**config.mk**
```make
export PLATFORM = ihp-sg13g2
export DESIGN_NAME = key_event_decoder
export DESIGN_NICKNAME = d
export VERILOG_FILES = /design/src/rtl/key_event_decoder_pkg.sv /design/src/rtl/key_event_decoder_sync2.sv /design/src/rtl/key_event_decoder.sv
export SDC_FILE = /design/constraint.sdc
export NUM_CORES = 1
export LEC_CHECK = 0
export BUFFER_PORTS_ARGS = -buffer_cell sg13g2_buf_2
export CORE_MARGIN = 35
export CORE_UTILIZATION = 40
export DETAILED_ROUTE_END_ITERATION = 16
export GPL_TIMING_DRIVEN = 0
export MAX_ROUTING_LAYER = Metal4
export PLACE_DENSITY = 0.63
export SLEW_MARGIN = 10
export SYNTH_ARGS = -nofsm -noshare
export SYNTH_HDL_FRONTEND = slang
export SYNTH_SLANG_ARGS = --single-unit
export TNS_END_PERCENT = 10
```
**constraint.sdc**
```tcl
create_clock -name sysclk -period 1.85 [get_ports sysclk]
set_clock_uncertainty 0.05 [all_clocks]
set_input_delay 0.2775 -clock sysclk [delete_from_list [all_inputs] [get_ports sysclk]]
set_output_delay 0.2775 -clock sysclk [all_outputs]
set_load 0.03 [all_outputs]
```
**src/rtl/key_event_decoder_pkg.sv**
```systemverilog
// key_evt_pkg: shared types and default 125 MHz timing for the key-event decoder.
package key_evt_pkg;

    // Gesture FSM states.
    typedef enum logic [1:0] {
        IDLE      = 2'd0,
        HELD      = 2'd1,
        GAP       = 2'd2,
        LONG_HELD = 2'd3
    } key_state_e;

    // Internal counter width.
    localparam int CNT_W = 32;

    // Default timing at 125 MHz.
    localparam int DEBOUNCE_CYC_DEF   = 2_500_000;   // 20 ms
    localparam int LONG_CYC_DEF       = 125_000_000; // 1 s
    localparam int DOUBLE_GAP_CYC_DEF = 37_500_000;  // 0.3 s
    localparam int REPEAT_CYC_DEF     = 25_000_000;  // 0.2 s

endpackage

```
**src/rtl/key_event_decoder_sync2.sv**
```systemverilog
// sync2: two-flop synchroniser for one asynchronous input, with a
// configurable reset value so an idle input does not look active at reset.
module sync2 #(
    parameter logic RST_VAL = 1'b1
) (
    input  logic clk,
    input  logic rst_n,
    input  logic d,
    output logic q
);

    logic meta_q;
    logic sync_q;

    // Two-stage capture of the asynchronous input.
    always_ff @(posedge clk or negedge rst_n) begin
        if (!rst_n) begin
            meta_q <= RST_VAL;
            sync_q <= RST_VAL;
        end else begin
            meta_q <= d;
            sync_q <= meta_q;
        end
    end

    assign q = sync_q;

endmodule

```
**src/rtl/key_event_decoder.sv**
```systemverilog
// key_event_decoder: turns one raw active-low push-button into a debounced
// level and single-cycle short / long / double-click event pulses.
// Optional macro KEY_REPEAT_EN: long_flag auto-repeats every REPEAT_CYC
// cycles while a long press is held (not after a double click).
module key_event_decoder #(
    parameter int DEBOUNCE_CYC   = key_evt_pkg::DEBOUNCE_CYC_DEF,
    parameter int LONG_CYC       = key_evt_pkg::LONG_CYC_DEF,
    parameter int DOUBLE_GAP_CYC = key_evt_pkg::DOUBLE_GAP_CYC_DEF,
`ifdef KEY_REPEAT_EN
    parameter int REPEAT_CYC     = key_evt_pkg::REPEAT_CYC_DEF,
`endif
    parameter int CNT_W          = key_evt_pkg::CNT_W
) (
    input  logic sysclk,
    input  logic rst_n,
    input  logic key,
    output logic key_level,
    output logic short_flag,
    output logic long_flag,
    output logic double_flag,
    output logic busy
);

    import key_evt_pkg::*;

    localparam logic [CNT_W-1:0] CNT_ZERO  = {CNT_W{1'b0}};
    localparam logic [CNT_W-1:0] DB_TERM   = CNT_W'(DEBOUNCE_CYC - 1);
    localparam logic [CNT_W-1:0] LONG_TERM = CNT_W'(LONG_CYC - 1);
    localparam logic [CNT_W-1:0] GAP_TERM  = CNT_W'(DOUBLE_GAP_CYC - 1);
`ifdef KEY_REPEAT_EN
    localparam logic [CNT_W-1:0] REP_TERM  = CNT_W'(REPEAT_CYC - 1);
`endif

    // Increment that sticks at the terminal value instead of wrapping.
    function automatic logic [CNT_W-1:0] sat_inc(input logic [CNT_W-1:0] cnt,
                                                 input logic [CNT_W-1:0] term);
        logic [CNT_W-1:0] res;
        if (cnt >= term) begin
            res = term;
        end else begin
            res = cnt + {{(CNT_W-1){1'b0}}, 1'b1};
        end
        return res;
    endfunction

    logic             key_s;
    logic             pressed_s;
    logic             press_acc_s;
    logic             rel_acc_s;

    logic [CNT_W-1:0] db_cnt_q,    db_cnt_d;
    logic             key_level_q, key_level_d;
    key_state_e       state_q,     state_d;
    logic [CNT_W-1:0] tm_cnt_q,    tm_cnt_d;
    logic             second_q,    second_d;
    logic             short_q,     short_d;
    logic             long_q,      long_d;
    logic             double_q,    double_d;
    logic             busy_q,      busy_d;
`ifdef KEY_REPEAT_EN
    logic [CNT_W-1:0] rep_cnt_q,   rep_cnt_d;
    logic             suppress_q,  suppress_d;
`endif

    // Released (1) is the safe reset value of the raw key.
    sync2 #(.RST_VAL(1'b1)) u_sync (
        .clk   (sysclk),
        .rst_n (rst_n),
        .d     (key),
        .q     (key_s)
    );

    assign pressed_s = ~key_s;

    // Debounce: accept a new level once it has differed for DEBOUNCE_CYC cycles.
    always_comb begin
        db_cnt_d    = CNT_ZERO;
        key_level_d = key_level_q;
        press_acc_s = 1'b0;
        rel_acc_s   = 1'b0;
        if (pressed_s != key_level_q) begin
            if (db_cnt_q == DB_TERM) begin
                key_level_d = pressed_s;
                press_acc_s = pressed_s;
                rel_acc_s   = ~pressed_s;
            end else begin
                db_cnt_d = sat_inc(db_cnt_q, DB_TERM);
            end
        end else begin
            db_cnt_d = CNT_ZERO;
        end
    end

    // Gesture FSM: next state, timers and one-cycle event pulses.
    always_comb begin
        state_d    = state_q;
        tm_cnt_d   = tm_cnt_q;
        second_d   = second_q;
        short_d    = 1'b0;
        long_d     = 1'b0;
        double_d   = 1'b0;
`ifdef KEY_REPEAT_EN
        rep_cnt_d  = rep_cnt_q;
        suppress_d = suppress_q;
`endif
        case (state_q)
            IDLE: begin
                tm_cnt_d = CNT_ZERO;
                second_d = 1'b0;
                if (press_acc_s) begin
                    state_d = HELD;
                end else begin
                    state_d = IDLE;
                end
            end
            HELD: begin
                if (rel_acc_s) begin
                    tm_cnt_d = CNT_ZERO;
                    if (second_q) begin
                        double_d = 1'b1;
                        state_d  = IDLE;
                    end else begin
                        state_d  = GAP;
                    end
                end else if (tm_cnt_q == LONG_TERM) begin
                    tm_cnt_d = CNT_ZERO;
                    state_d  = LONG_HELD;
                    // A second press held long is still a double click;
                    // it must not also count as a long press.
                    if (second_q) begin
                        double_d = 1'b1;
                    end else begin
                        long_d   = 1'b1;
                    end
`ifdef KEY_REPEAT_EN
                    rep_cnt_d  = CNT_ZERO;
                    suppress_d = second_q;
`endif
                end else begin
                    tm_cnt_d = sat_inc(tm_cnt_q, LONG_TERM);
                end
            end
            GAP: begin
                if (tm_cnt_q == GAP_TERM) begin
                    // Expiry wins over a coincident press; that press
                    // then starts a fresh gesture as if seen from IDLE.
                    short_d  = 1'b1;
                    tm_cnt_d = CNT_ZERO;
                    second_d = 1'b0;
                    if (press_acc_s) begin
                        state_d = HELD;
                    end else begin
                        state_d = IDLE;
                    end
                end else if (press_acc_s) begin
                    state_d  = HELD;
                    second_d = 1'b1;
                    tm_cnt_d = CNT_ZERO;
                end else begin
                    tm_cnt_d = sat_inc(tm_cnt_q, GAP_TERM);
                end
            end
            LONG_HELD: begin
                tm_cnt_d = CNT_ZERO;
                if (rel_acc_s) begin
                    state_d = IDLE;
`ifdef KEY_REPEAT_EN
                    suppress_d = 1'b0;
                    rep_cnt_d  = CNT_ZERO;
`endif
                end else begin
                    state_d = LONG_HELD;
`ifdef KEY_REPEAT_EN
                    if (suppress_q) begin
                        rep_cnt_d = CNT_ZERO;
                    end else if (rep_cnt_q == REP_TERM) begin
                        long_d    = 1'b1;
                        rep_cnt_d = CNT_ZERO;
                    end else begin
                        rep_cnt_d = sat_inc(rep_cnt_q, REP_TERM);
                    end
`endif
                end
            end
            default: begin
                state_d  = IDLE;
                tm_cnt_d = CNT_ZERO;
                second_d = 1'b0;
            end
        endcase
        busy_d = (state_d != IDLE);
    end

    // State, counters and registered outputs.
    always_ff @(posedge sysclk or negedge rst_n) begin
        if (!rst_n) begin
            db_cnt_q    <= CNT_ZERO;
            key_level_q <= 1'b0;
            state_q     <= IDLE;
            tm_cnt_q    <= CNT_ZERO;
            second_q    <= 1'b0;
            short_q     <= 1'b0;
            long_q      <= 1'b0;
            double_q    <= 1'b0;
            busy_q      <= 1'b0;
`ifdef KEY_REPEAT_EN
            rep_cnt_q   <= CNT_ZERO;
            suppress_q  <= 1'b0;
`endif
        end else begin
            db_cnt_q    <= db_cnt_d;
            key_level_q <= key_level_d;
            state_q     <= state_d;
            tm_cnt_q    <= tm_cnt_d;
            second_q    <= second_d;
            short_q     <= short_d;
            long_q      <= long_d;
            double_q    <= double_d;
            busy_q      <= busy_d;
`ifdef KEY_REPEAT_EN
            rep_cnt_q   <= rep_cnt_d;
            suppress_q  <= suppress_d;
`endif
        end
    end

    assign key_level   = key_level_q;
    assign short_flag  = short_q;
    assign long_flag   = long_q;
    assign double_flag = double_q;
    assign busy        = busy_q;

endmodule

```
==> results of run 1 <==
## layer usage
layer | global-route usage (%) | vias up | wire [um]
Metal1 | - | 1441 | -
Metal2 | 9.06 | 1271 | 5250
Metal3 | 6.94 | 38 | 5030
Metal4 | 0 | 0 | 192
Metal5 | - | - | 0
## power by group
part	internal, W	switching (W)	total, W
clock	0.000658	0.000371	0.00103
combinational	0.0000103	0.0000255	0.0000359
sequential	0.00173	0.00000552	0.00174
total	0.00240	0.000402	0.00280
## Yosys cell counts, types with 2 or more instances
library cell,count
sg13g2_a22oi_1,2
sg13g2_and4_1,5
sg13g2_nand3_1,17
sg13g2_nand2_1,25
sg13g2_or3_1,6
sg13g2_nor3_2,2
sg13g2_nor4_1,5
sg13g2_and2_1,10
sg13g2_xnor2_1,21
sg13g2_inv_1,11
sg13g2_nand4_1,22
sg13g2_or4_1,3
sg13g2_xor2_1,22
sg13g2_nand3b_1,2
sg13g2_a221oi_1,2
sg13g2_nand2b_1,6
sg13g2_a21o_1,3
sg13g2_nor3_1,10
sg13g2_a21oi_1,45
sg13g2_nor4_2,5
sg13g2_buf_8,2
sg13g2_dfrbpq_1,59
sg13g2_nor2b_1,5
sg13g2_or2_1,15
sg13g2_and3_1,5
sg13g2_buf_1,6
sg13g2_nor2_1,30
sg13g2_o21ai_1,12
## how the worst min path moves through the flow
stage | to | depth (start not counted)
floorplan | u_sync.q | 0
global placement | u_sync.q | 0
detailed placement | u_sync.q | 0
CTS | u_sync.q | 0
global route | u_sync.q | 0
finish | u_sync.q | 0
## state kept, by name (all words and copies together), names as in the netlist
register	flops
tm_cnt_q	27
u_sync.q	1
short_flag	1
u_sync.meta_q	1
busy	1
long_flag	1
second_q	1
state_q	2
double_flag	1
key_level	1
db_cnt_q	22
## metrics by stage
stage / setup WS (ns) / hold slack [ns] / util (%) / area, um^2
detailed placement: 0.0194 / 0.149 / 43.4 / 6240
finish: 0.134 / 0.153 / 46.5 / 6690
CTS: 0.0808 / 0.160 / 46.4 / 6680
global placement: 0.207 / 0.154 / 42.6 / 6130
global route: 0.0104 / 0.160 / 46.5 / 6690
floorplan: 0.447 / 0.134 / - / 6060
## area by class of cell
| cell class | count | area, um^2 | area share (%) |
|---|---|---|---|
| clock inverter | 5 | 27.2 | 0.407 |
| sequential | 59 | 2890 | 43.2 |
| clock buffer | 17 | 392 | 5.86 |
| timing repair buffer | 25 | 205 | 3.06 |
| buffer | 10 | 114 | 1.71 |
| inverter | 11 | 59.9 | 0.895 |
| multi-input combinational | 286 | 3000 | 44.9 |
## repair_timing
item,4_1_cts,5_1_grt
setup buffers,0,1
gates cloned,0,0
endpoints found under the hold margin,1,0
gates resized for setup,1,2
hold buffers,1,0
endpoints found under the setup margin,3,8
pin swaps,0,1
## cells by family after synthesis
family                 share of synthesized area [%]
flip-flops                                      47.7
multiplexers                                   0.299
AO/OA/AOI/OAI                                   10.2
buffers and inverters                           2.87
XOR/XNOR                                        10.3
AND/OR/NAND/NOR                                 28.6
==> reports/results.env, run 1 <==
GRT_MAX_DEGREE=17
POWER-PER-CELL-AREA_nW_PER_UM2=419
NUMCLOCKSINKS=59
CRITPATHCAPTURETYPE='flop'
PORT-BUFFER-COUNT=7
MAX_FREQ_MHz=583
CTS-BUFFERS-INSERTED=17
HPWLAFTERDP_MM=7.78
MAXCAPVIOLCOUNT=0
PLACEDCELLCOUNT=389
TIMING.FINAL.CRIT_SHARE_PCT=92.8
FIN_CRIT_NS=1.72
DIE_HT_UM=193
POST-ROUTE-DRC-COUNT=0
CORE_AREA_UM2=14400
TOTAL_LEAKAGE_POWER_nW=507
FIRST_GLOBAL_VIAS=2831
POST_SYNTH_MAIN_AREA_CONTRIBUTORS='sg13g2_dfrbpq_1, sg13g2_a21oi_1, sg13g2_xor2_1'
CRITICAL-PATH-SLOWEST-CELL='sg13g2_dfrbpq_1'
WORST_IR_DROP_VDD_mV=6.70
WORST_REG2REG_SETUP_SLACK_NS=0.13
CLK_PIN_SLEW_WORST_PATHS_NS=0.03
SYNTH_AREA_UM2=6060
SYNTH-MAIN-FF-CELL='sg13g2_dfrbpq_1'
CRITPATHTOPFAMILY='simple AND/OR/NAND/NOR gates'
MIN_DELAY_PATH_CLASS='flop to flop'
ROOT_BUFFER='sg13g2_buf_4'
ARRIVAL_NS=1.87
HTREEDEPTH=4
CP-ENDPOINT='tm_cnt_q[11]'
TIMING.CRITICAL_PATH.SLOWEST_CELL_DELAY_NS=0.25
WORST-PATH-STAGES=9
TRITONCTS='done'
MIN_FROM='u_sync.meta_q'
TIMING.FINAL.MAX_SLEW_VIOLATIONS=0
POSTSYNTHREGISTERBITS=59
SYNTH.YOSYS.SEQ_AREA_SHARE_PCT=47.7
WORST_SKEW_PAIR.LATE_LATENCY_NS=0.33
START_UTIL_PCT=42.1
DIE-AREA_UM2=37300
SYNTH_WARNINGS=1
PLACEMENT_ROWS=31
POST_SYNTH_INST_COUNT=366
FINISH.NET_COUNT=413
DIE_WIDTH_UM=193
R2R-END='tm_cnt_q[11]'
CRITICAL_PATH.MAX_FANOUT=8
SYNTH_NETS=369
DEPTH_OF_THE_WORST_REGISTER_TO_REGISTER_PATH=9
CP.BUFFERS_INVERTERS=3
ROUTE.VIAS.TOTAL=2750
GRT_REMAINING_OVERFLOW=0
AVGVIACOUNTPERCELL=6.66
CTS.PATH.MAX_BUFFERS=2
MOSTFREQUENTLAYOUTCELL='sg13g2_dfrbpq_1'
DETAIL_ROUTE_ANTENNA_NETS=0
GRT_PASS1_WL_MM=17.0
CP_DATA_REQUIRED_TIME_NS=2.00
SETUP_VIOLATIONS=0
CRIT_PATH_CELL_TRACE='and4_2 -> nand4_1 -> or4_1 -> buf_1 -> and3_2 -> nand2b_1 -> buf_4 -> buf_2 -> a21oi_1'
FILLER_CELL_COUNT=873
SETUP_TNS_NS=0
PLACE_CONGESTION=0.575
CRITPATHLAUNCH='tm_cnt_q[0]'
GRT.TOTAL_USAGE_PCT=5.46
POST_LAYOUT_NONFILLER_INSTANCES=413
DETAILEDROUTE.FIRSTPASSITERATIONCOUNT=4
MOSTFREQUENTLAYOUTCELLS='sg13g2_dfrbpq_1, sg13g2_a21oi_1, sg13g2_nor2_1, sg13g2_nand2_1'
TRANSITION_TIME_AT_THE_PIN_WITH_THE_LEAST_SLEW_MARGIN_NS=0.386
SETUP_REPAIR_AFTER_GLOBAL_ROUTING_MISSED_ITS_MARGIN='false'
DRT-INITIAL-DRC-COUNT=184
REPORT.POWER.TOTAL_W=0.00280
FAILED_CHECKS='fanout limit'
DETAIL_ROUTE.WL_PER_CELL_UM=25.4
RUN_STATUS='finished, violations left'
FINALHOLDVIOLATIONS=0
SYNTH.LIB_CELLS_USED.DISTINCT=36
SYNTH_LARGEST_TYPE_AREA_FRACTION_PCT=47.7
FRACTION_OF_LAYOUT_INSTANCES_USING_A_DRIVE_STRENGTH_ABOVE_1_PCT=10.4
CRITICALPATHCATEGORY='flop to flop'
NUM_ANTENNA_CELLS=0
RELSLEWSLACK_PCT=84.6
TAPCELL.INSERTED=0
SETUP.WORST_PATH.START_CLASS='flop'
NUMBER_OF_ANTENNA_VIOLATIONS_AT_THE_FIRST_CHECK_IN_GLOBAL_ROUTING=0
DRV_FANOUT=1
SYNTH_AREA_PER_CELL_UM2=16.6
TIMING.RR.START='tm_cnt_q[0]'
SYNTH_TOP_CELL_BY_AREA='sg13g2_dfrbpq_1'
NUM_IO_PINS=8
AREA_GROWTH_PCT=10.3
WL_MM=10.5
No activity file was read; power rests on OpenSTA's default activity.
==> run 2: changes to the inputs <==
RECOVER_POWER = 50   (was unset)
==> reports/results.env, run 2 (synthesis gave the netlist of run 1 again) <==
RUN_STATUS='finished, violations left'
FAILED_CHECKS='fanout limit'
BIGGESTREGSBYFLOPS='tm_cnt_q x27, db_cnt_q x22, state_q x2'
SETUP.WORST_PATH.START_CLASS='flop'
PORT-BUFFER-COUNT=7
CP.BUFFERS_INVERTERS=3
MOSTFREQUENTLAYOUTCELLS='sg13g2_dfrbpq_1, sg13g2_a21oi_1, sg13g2_nor2_1, sg13g2_nand2_1, sg13g2_buf_1'
FRACTION_OF_LAYOUT_INSTANCES_USING_A_DRIVE_STRENGTH_ABOVE_1_PCT=10.2
MAXCAPVIOLCOUNT=0
CORE_AREA_UM2=14400
DETAIL_ROUTE.WL_PER_CELL_UM=25.4
DRT-INITIAL-DRC-COUNT=183
INTPOWER_W=0.00240
GRT_MAX_DEGREE=17
CRITPATHCAPTURETYPE='flop'
SWSHARE_PCT=14.4
MIN_DELAY_PATH_CLASS='flop to flop'
NUM_ANTENNA_CELLS=0
GRT_REMAINING_OVERFLOW=0
POST_LAYOUT_NONFILLER_INSTANCES=413
GRT_PASS1_WL_MM=17.0
POWER.SWITCHING_W=0.000402
CRITICAL-PATH-SLOWEST-CELL='sg13g2_dfrbpq_1'
WORST_IR_DROP_VDD_mV=6.70
POWER-PER-CELL-AREA_nW_PER_UM2=419
PLACEMENT.CELL_AREA_UM2=6240
TIMING.FINAL.MAX_SLEW_VIOLATIONS=0
FIN_WS_NS=0.134
ARRIVAL_NS=1.87
DIE_WIDTH_UM=193
MAX_FLOP_REGISTER='tm_cnt_q'
CLK_PIN_SLEW_WORST_PATHS_NS=0.03
MAX_FREQ_MHz=583
CRITPATHTOPFAMILY='simple AND/OR/NAND/NOR gates'
AREA_GROWTH_PCT=10.3
TIMING.CRITICAL_PATH.SLOWEST_CELL_DELAY_NS=0.25
TAPCELL.INSERTED=0
CRITICALPATHCATEGORY='flop to flop'
ROUTE.VIAS.TOTAL=2750
WL_MM=10.5
START_UTIL_PCT=42.1
FINISH.NET_COUNT=413
WORST_SKEW_PAIR.LATE_LATENCY_NS=0.33
TRITONCTS='done'
HPWLAFTERDP_MM=7.78
FILLER_CELL_COUNT=872
CRITICAL_PATH.MAX_FANOUT=8
TIMING.FINAL.CRIT_SHARE_PCT=92.8
DPL_WORST_SLACK_NS=0.0194
PLACEDCELLCOUNT=389
PLACE_CONGESTION=0.575
HTREEDEPTH=4
SETUP_VIOLATIONS=0
DIE_HT_UM=193
NUMCLOCKSINKS=59
PWR-SHARE-SEQ_PCT=62.0
AVGVIACOUNTPERCELL=6.66
POST-ROUTE-DRC-COUNT=0
RELSLEWSLACK_PCT=84.6
GRT.TOTAL_USAGE_PCT=5.46
SETUP_TNS_NS=0
POWER_FRAC_CLOCK_PCT=36.8
DIE-AREA_UM2=37300
FINALHOLDVIOLATIONS=0
CRIT_PATH_CELL_TRACE='and4_2 -> nand4_1 -> or4_1 -> buf_1 -> and3_2 -> nand2b_1 -> buf_4 -> buf_2 -> a21oi_1'
CTS-BUFFERS-INSERTED=17
CTS.PATH.MAX_BUFFERS=2
DETAIL_ROUTE_ANTENNA_NETS=0
GATE_POWER_SHARE_PCT=1.3
FIN_CRIT_NS=1.72
SETUP_REPAIR_AFTER_GLOBAL_ROUTING_MISSED_ITS_MARGIN='false'
PLACEMENT_ROWS=31
NUM_IO_PINS=8
FIRST_GLOBAL_VIAS=2831
TRANSITION_TIME_AT_THE_PIN_WITH_THE_LEAST_SLEW_MARGIN_NS=0.386
TOTAL_LEAKAGE_POWER_nW=507
LARGEST_REGISTER_FF_COUNT=27
DRV_FANOUT=1
ROOT_BUFFER='sg13g2_buf_4'
CP_DATA_REQUIRED_TIME_NS=2.00
NUMBER_OF_ANTENNA_VIOLATIONS_AT_THE_FIRST_CHECK_IN_GLOBAL_ROUTING=0
DETAILEDROUTE.FIRSTPASSITERATIONCOUNT=4
MOSTFREQUENTLAYOUTCELL='sg13g2_dfrbpq_1'
DESIGN_AREA_UM2=6690
[run 2: metal layers]
layer	routed length (um)	vias up	part of all wire (%)	GRT usage, %
Metal1	-	1441	-	-
Metal2	5250	1271	50	9.06
Metal3	5030	38	48	6.94
Metal4	192	0	1.8	0
Metal5	0	-	0	-
[run 2: repair_timing]
action / 4_1_cts / 5_1_grt
resized for setup: 1 / 2
hold buffers: 1 / 0
hold endpoints to repair: 1 / 0
endpoints found under the setup margin: 3 / 8
setup buffers: 0 / 1
pin swaps: 0 / 1
[run 2: stage by stage]
stage	total power [W]	hold WS (ns)	util, %
floorplan	0.00176	0.134	-
global placement	0.00178	0.154	42.6
detailed placement	0.00179	0.149	43.4
CTS	0.00282	0.160	46.4
global route	0.00287	0.160	46.4
finish	0.00280	0.153	46.4
[run 2: worst paths after layout]
kind                          startpoint      endpoint  slack, ns  depth (start not counted)
setup / recovery             tm_cnt_q[0]  tm_cnt_q[11]       0.13                          9
hold / removal             u_sync.meta_q      u_sync.q       0.15                          0
setup reg to reg             tm_cnt_q[0]  tm_cnt_q[11]       0.13                          9
hold reg to reg            u_sync.meta_q      u_sync.q       0.15                          0
max in group asynchronous          rst_n   db_cnt_q[5]       1.05                          4
min in group asynchronous          rst_n   tm_cnt_q[2]       0.25                          2
[run 2: power by group through the flow]
stage,Combinational (W),Sequential [W],Clock (W)
finish,0.0000357,0.00174,0.00103
global route,0.0000409,0.00174,0.00110
CTS,0.0000369,0.00174,0.00105
detailed placement,0.0000352,0.00175,0
global placement,0.0000282,0.00175,0
floorplan,0.00000877,0.00175,0
[run 2: cell type report]
type | instances | area (um^2) | area share, %
plain buffers | 10 | 114 | 1.71
clock buffers | 17 | 392 | 5.86
clock inverters | 5 | 27.2 | 0.407
inverters | 11 | 59.9 | 0.895
multi-input cells | 286 | 3000 | 44.9
flip-flops and latches | 59 | 2890 | 43.2
repair buffers | 25 | 203 | 3.04
==> run 3: changes to the inputs <==
CORE_UTILIZATION = 60   (was 40)
PLACE_DENSITY = 0.87   (was 0.63)
==> reports/results.env, run 3 (synthesis gave the netlist of run 1 again) <==
RUN_STATUS='finished, violations left'
FAILED_CHECKS='fanout limit'
AVGVIACOUNTPERCELL=6.92
NUMBER_OF_ANTENNA_VIOLATIONS_AT_THE_FIRST_CHECK_IN_GLOBAL_ROUTING=0
FIN_WS_NS=0.109
TIMING.CRITICAL_PATH.SLOWEST_CELL_DELAY_NS=0.34
DETAILEDROUTE.FIRSTPASSITERATIONCOUNT=4
MIN_DELAY_PATH_CLASS='flop to flop'
FRACTION_OF_LAYOUT_INSTANCES_USING_A_DRIVE_STRENGTH_ABOVE_1_PCT=10.9
ROUTE.VIAS.TOTAL=2857
DIE-AREA_UM2=29100
WL_METAL3_MM=4.56
POST-ROUTE-DRC-COUNT=0
GRT_PASS1_WL_MM=16.8
WORST_SKEW_PAIR.LATE_LATENCY_NS=0.33
WORST_IR_DROP_VDD_mV=4.70
PATH_COMMON_CELL='sg13g2_a21oi_1'
MAX_FREQ_MHz=574
GRT.TOTAL_USAGE_PCT=6.95
CRIT_PATH_CELL_TRACE='nand4_1 -> nor4_2 -> and4_1 -> nor3_1 -> a21oi_1 -> a21oi_1'
METAL4_WIRELENGTH_UM=773
TIMING.FINAL.CRIT_SHARE_PCT=94.1
CTS-BUFFERS-INSERTED=17
RELSLEWSLACK_PCT=84.1
ROOT_BUFFER='sg13g2_buf_4'
ARRIVAL_NS=1.88
GRT_REMAINING_OVERFLOW=0
DRT-METAL2-WL_MM=5.04
SETUP.WORST_PATH.START_CLASS='flop'
CTS.PATH.MAX_BUFFERS=2
HPWLAFTERDP_MM=7.62
NUM_ANTENNA_CELLS=0
LARGEST_REGISTER_FF_COUNT=27
NUMCLOCKSINKS=59
FINISH.NET_COUNT=413
CRITICAL-PATH-SLOWEST-CELL='sg13g2_nand4_1'
GRT.BUSIEST_LAYER='Metal2'
MOSTFREQUENTLAYOUTCELLS='sg13g2_dfrbpq_1, sg13g2_a21oi_1, sg13g2_nor2_1, sg13g2_nand2_1, sg13g2_buf_1'
CORE_AREA_UM2=9480
GLOBAL_ROUTE.USAGE.METAL4_PCT=0.0153
POWER-PER-CELL-AREA_nW_PER_UM2=417
FIN_CRIT_NS=1.74
CLK_PIN_SLEW_WORST_PATHS_NS=0.03
BIGGESTREGSBYFLOPS='tm_cnt_q x27, db_cnt_q x22, state_q x2'
DRT-INITIAL-DRC-COUNT=204
USE_METAL2_PCT=12.7
FIRST_GLOBAL_VIAS=2747
DIE_HT_UM=171
GRTUSAGEMETAL3_PCT=7.90
WL_MM=10.4
SETUP_VIOLATIONS=0
TOTAL_LEAKAGE_POWER_nW=217
CRITICAL_PATH.MAX_FANOUT=6
REPORT.POWER.TOTAL_W=0.00280
HTREEDEPTH=4
DIE_WIDTH_UM=171
TRITONCTS='done'
NUM_IO_PINS=8
SETUP_REPAIR_AFTER_GLOBAL_ROUTING_MISSED_ITS_MARGIN='false'
START_UTIL_PCT=64.0
GRT_MAX_DEGREE=17
DRV_FANOUT=1
PLACEMENT_ROWS=25
DETAIL_ROUTE_ANTENNA_NETS=0
MOSTFREQUENTLAYOUTCELL='sg13g2_dfrbpq_1'
TAPCELL.INSERTED=0
MAX_FLOP_REGISTER='tm_cnt_q'
CP_DATA_REQUIRED_TIME_NS=1.99
MAXCAPVIOLCOUNT=0
CRITICALPATHCATEGORY='flop to flop'
SETUP_TNS_NS=0
PLACE_CONGESTION=0.587
PORT-BUFFER-COUNT=7
DETAIL_ROUTE.WL_PER_CELL_UM=25.1
TIMING.FINAL.MAX_SLEW_VIOLATIONS=0
HOLD_WS_NS=0.139
TRANSITION_TIME_AT_THE_PIN_WITH_THE_LEAST_SLEW_MARGIN_NS=0.397
DPL_WORST_SLACK_NS=0.00811
AREA_GROWTH_PCT=10.5
CRITPATHCAPTURETYPE='flop'
FINALHOLDVIOLATIONS=0
==> run 3: cell types whose count changed in the layout (fill, tap and decap cells not counted) <==
| cell | previous run | this run |
|---|---|---|
| sg13g2_dfrbpq_1 | 59 | 56 |
| sg13g2_dfrbpq_2 | 0 | 3 |
| sg13g2_buf_2 | 8 | 7 |
| sg13g2_buf_4 | 2 | 3 |
==> run 3: final timing paths <==
path,start,endpoint,slack [ns],depth (start not counted)
setup / recovery,tm_cnt_q[18],tm_cnt_q[6],0.11,6
hold / removal,u_sync.meta_q,u_sync.q,0.14,0
setup reg to reg,tm_cnt_q[18],tm_cnt_q[6],0.11,6
hold reg to reg,u_sync.meta_q,u_sync.q,0.14,0
max in group asynchronous,rst_n,db_cnt_q[10],1.00,4
min in group asynchronous,rst_n,tm_cnt_q[7],0.39,3
==> run 3: metal layers <==
| layer | vias to the layer above | part of all wire (%) |
|---|---|---|
| Metal4 | 0 | 7.5 |
| Metal2 | 1282 | 49 |
| Metal1 | 1430 | - |
| Metal3 | 145 | 44 |
| Metal5 | - | 0 |
==> run 3: power by group <==
group	total [W]	internal [W]	switching, W
clock network	0.00102	0.000658	0.000366
logic	0.0000351	0.0000101	0.0000250
registers	0.00174	0.00173	0.00000523
==> run 3: timing repair <==
item | CTS | global route
pin swaps | 0 | 2
gates cloned | 0 | 0
hold buffers | 1 | 0
endpoints found under the setup margin | 4 | 8
setup buffers | 0 | 1
hold endpoints to repair | 1 | 0
resized for setup | 1 | 6
==> run 3: metrics by stage <==
| step | instances | utilization (%) | area, um^2 |
|---|---|---|---|
| final | 413 | 70.7 | 6700 |
| after global routing | 413 | 70.7 | 6700 |
| after CTS | 412 | 70.5 | 6680 |
| after detailed placement | 389 | 65.9 | 6240 |
| after global placement | 373 | 64.6 | 6130 |
| after floorplan | 366 | - | 6060 |
==> run 3: worst max-delay path: cells and delay by family (launching register included) <==
family             cells  cell delay, ns
AOI/OAI and AO/OA      2            0.41
and+or+nand+nor        4            0.88
DFF                    1            0.26
==> run 3: area by class of cell <==
class	count	area, um^2
flip-flops and latches	59	2900
fillers	405	2780
plain buffers	10	114
clock buffers	17	392
inverters	11	59.9
clock inverters	5	27.2
repair buffers	25	209
multi-input cells	286	3000
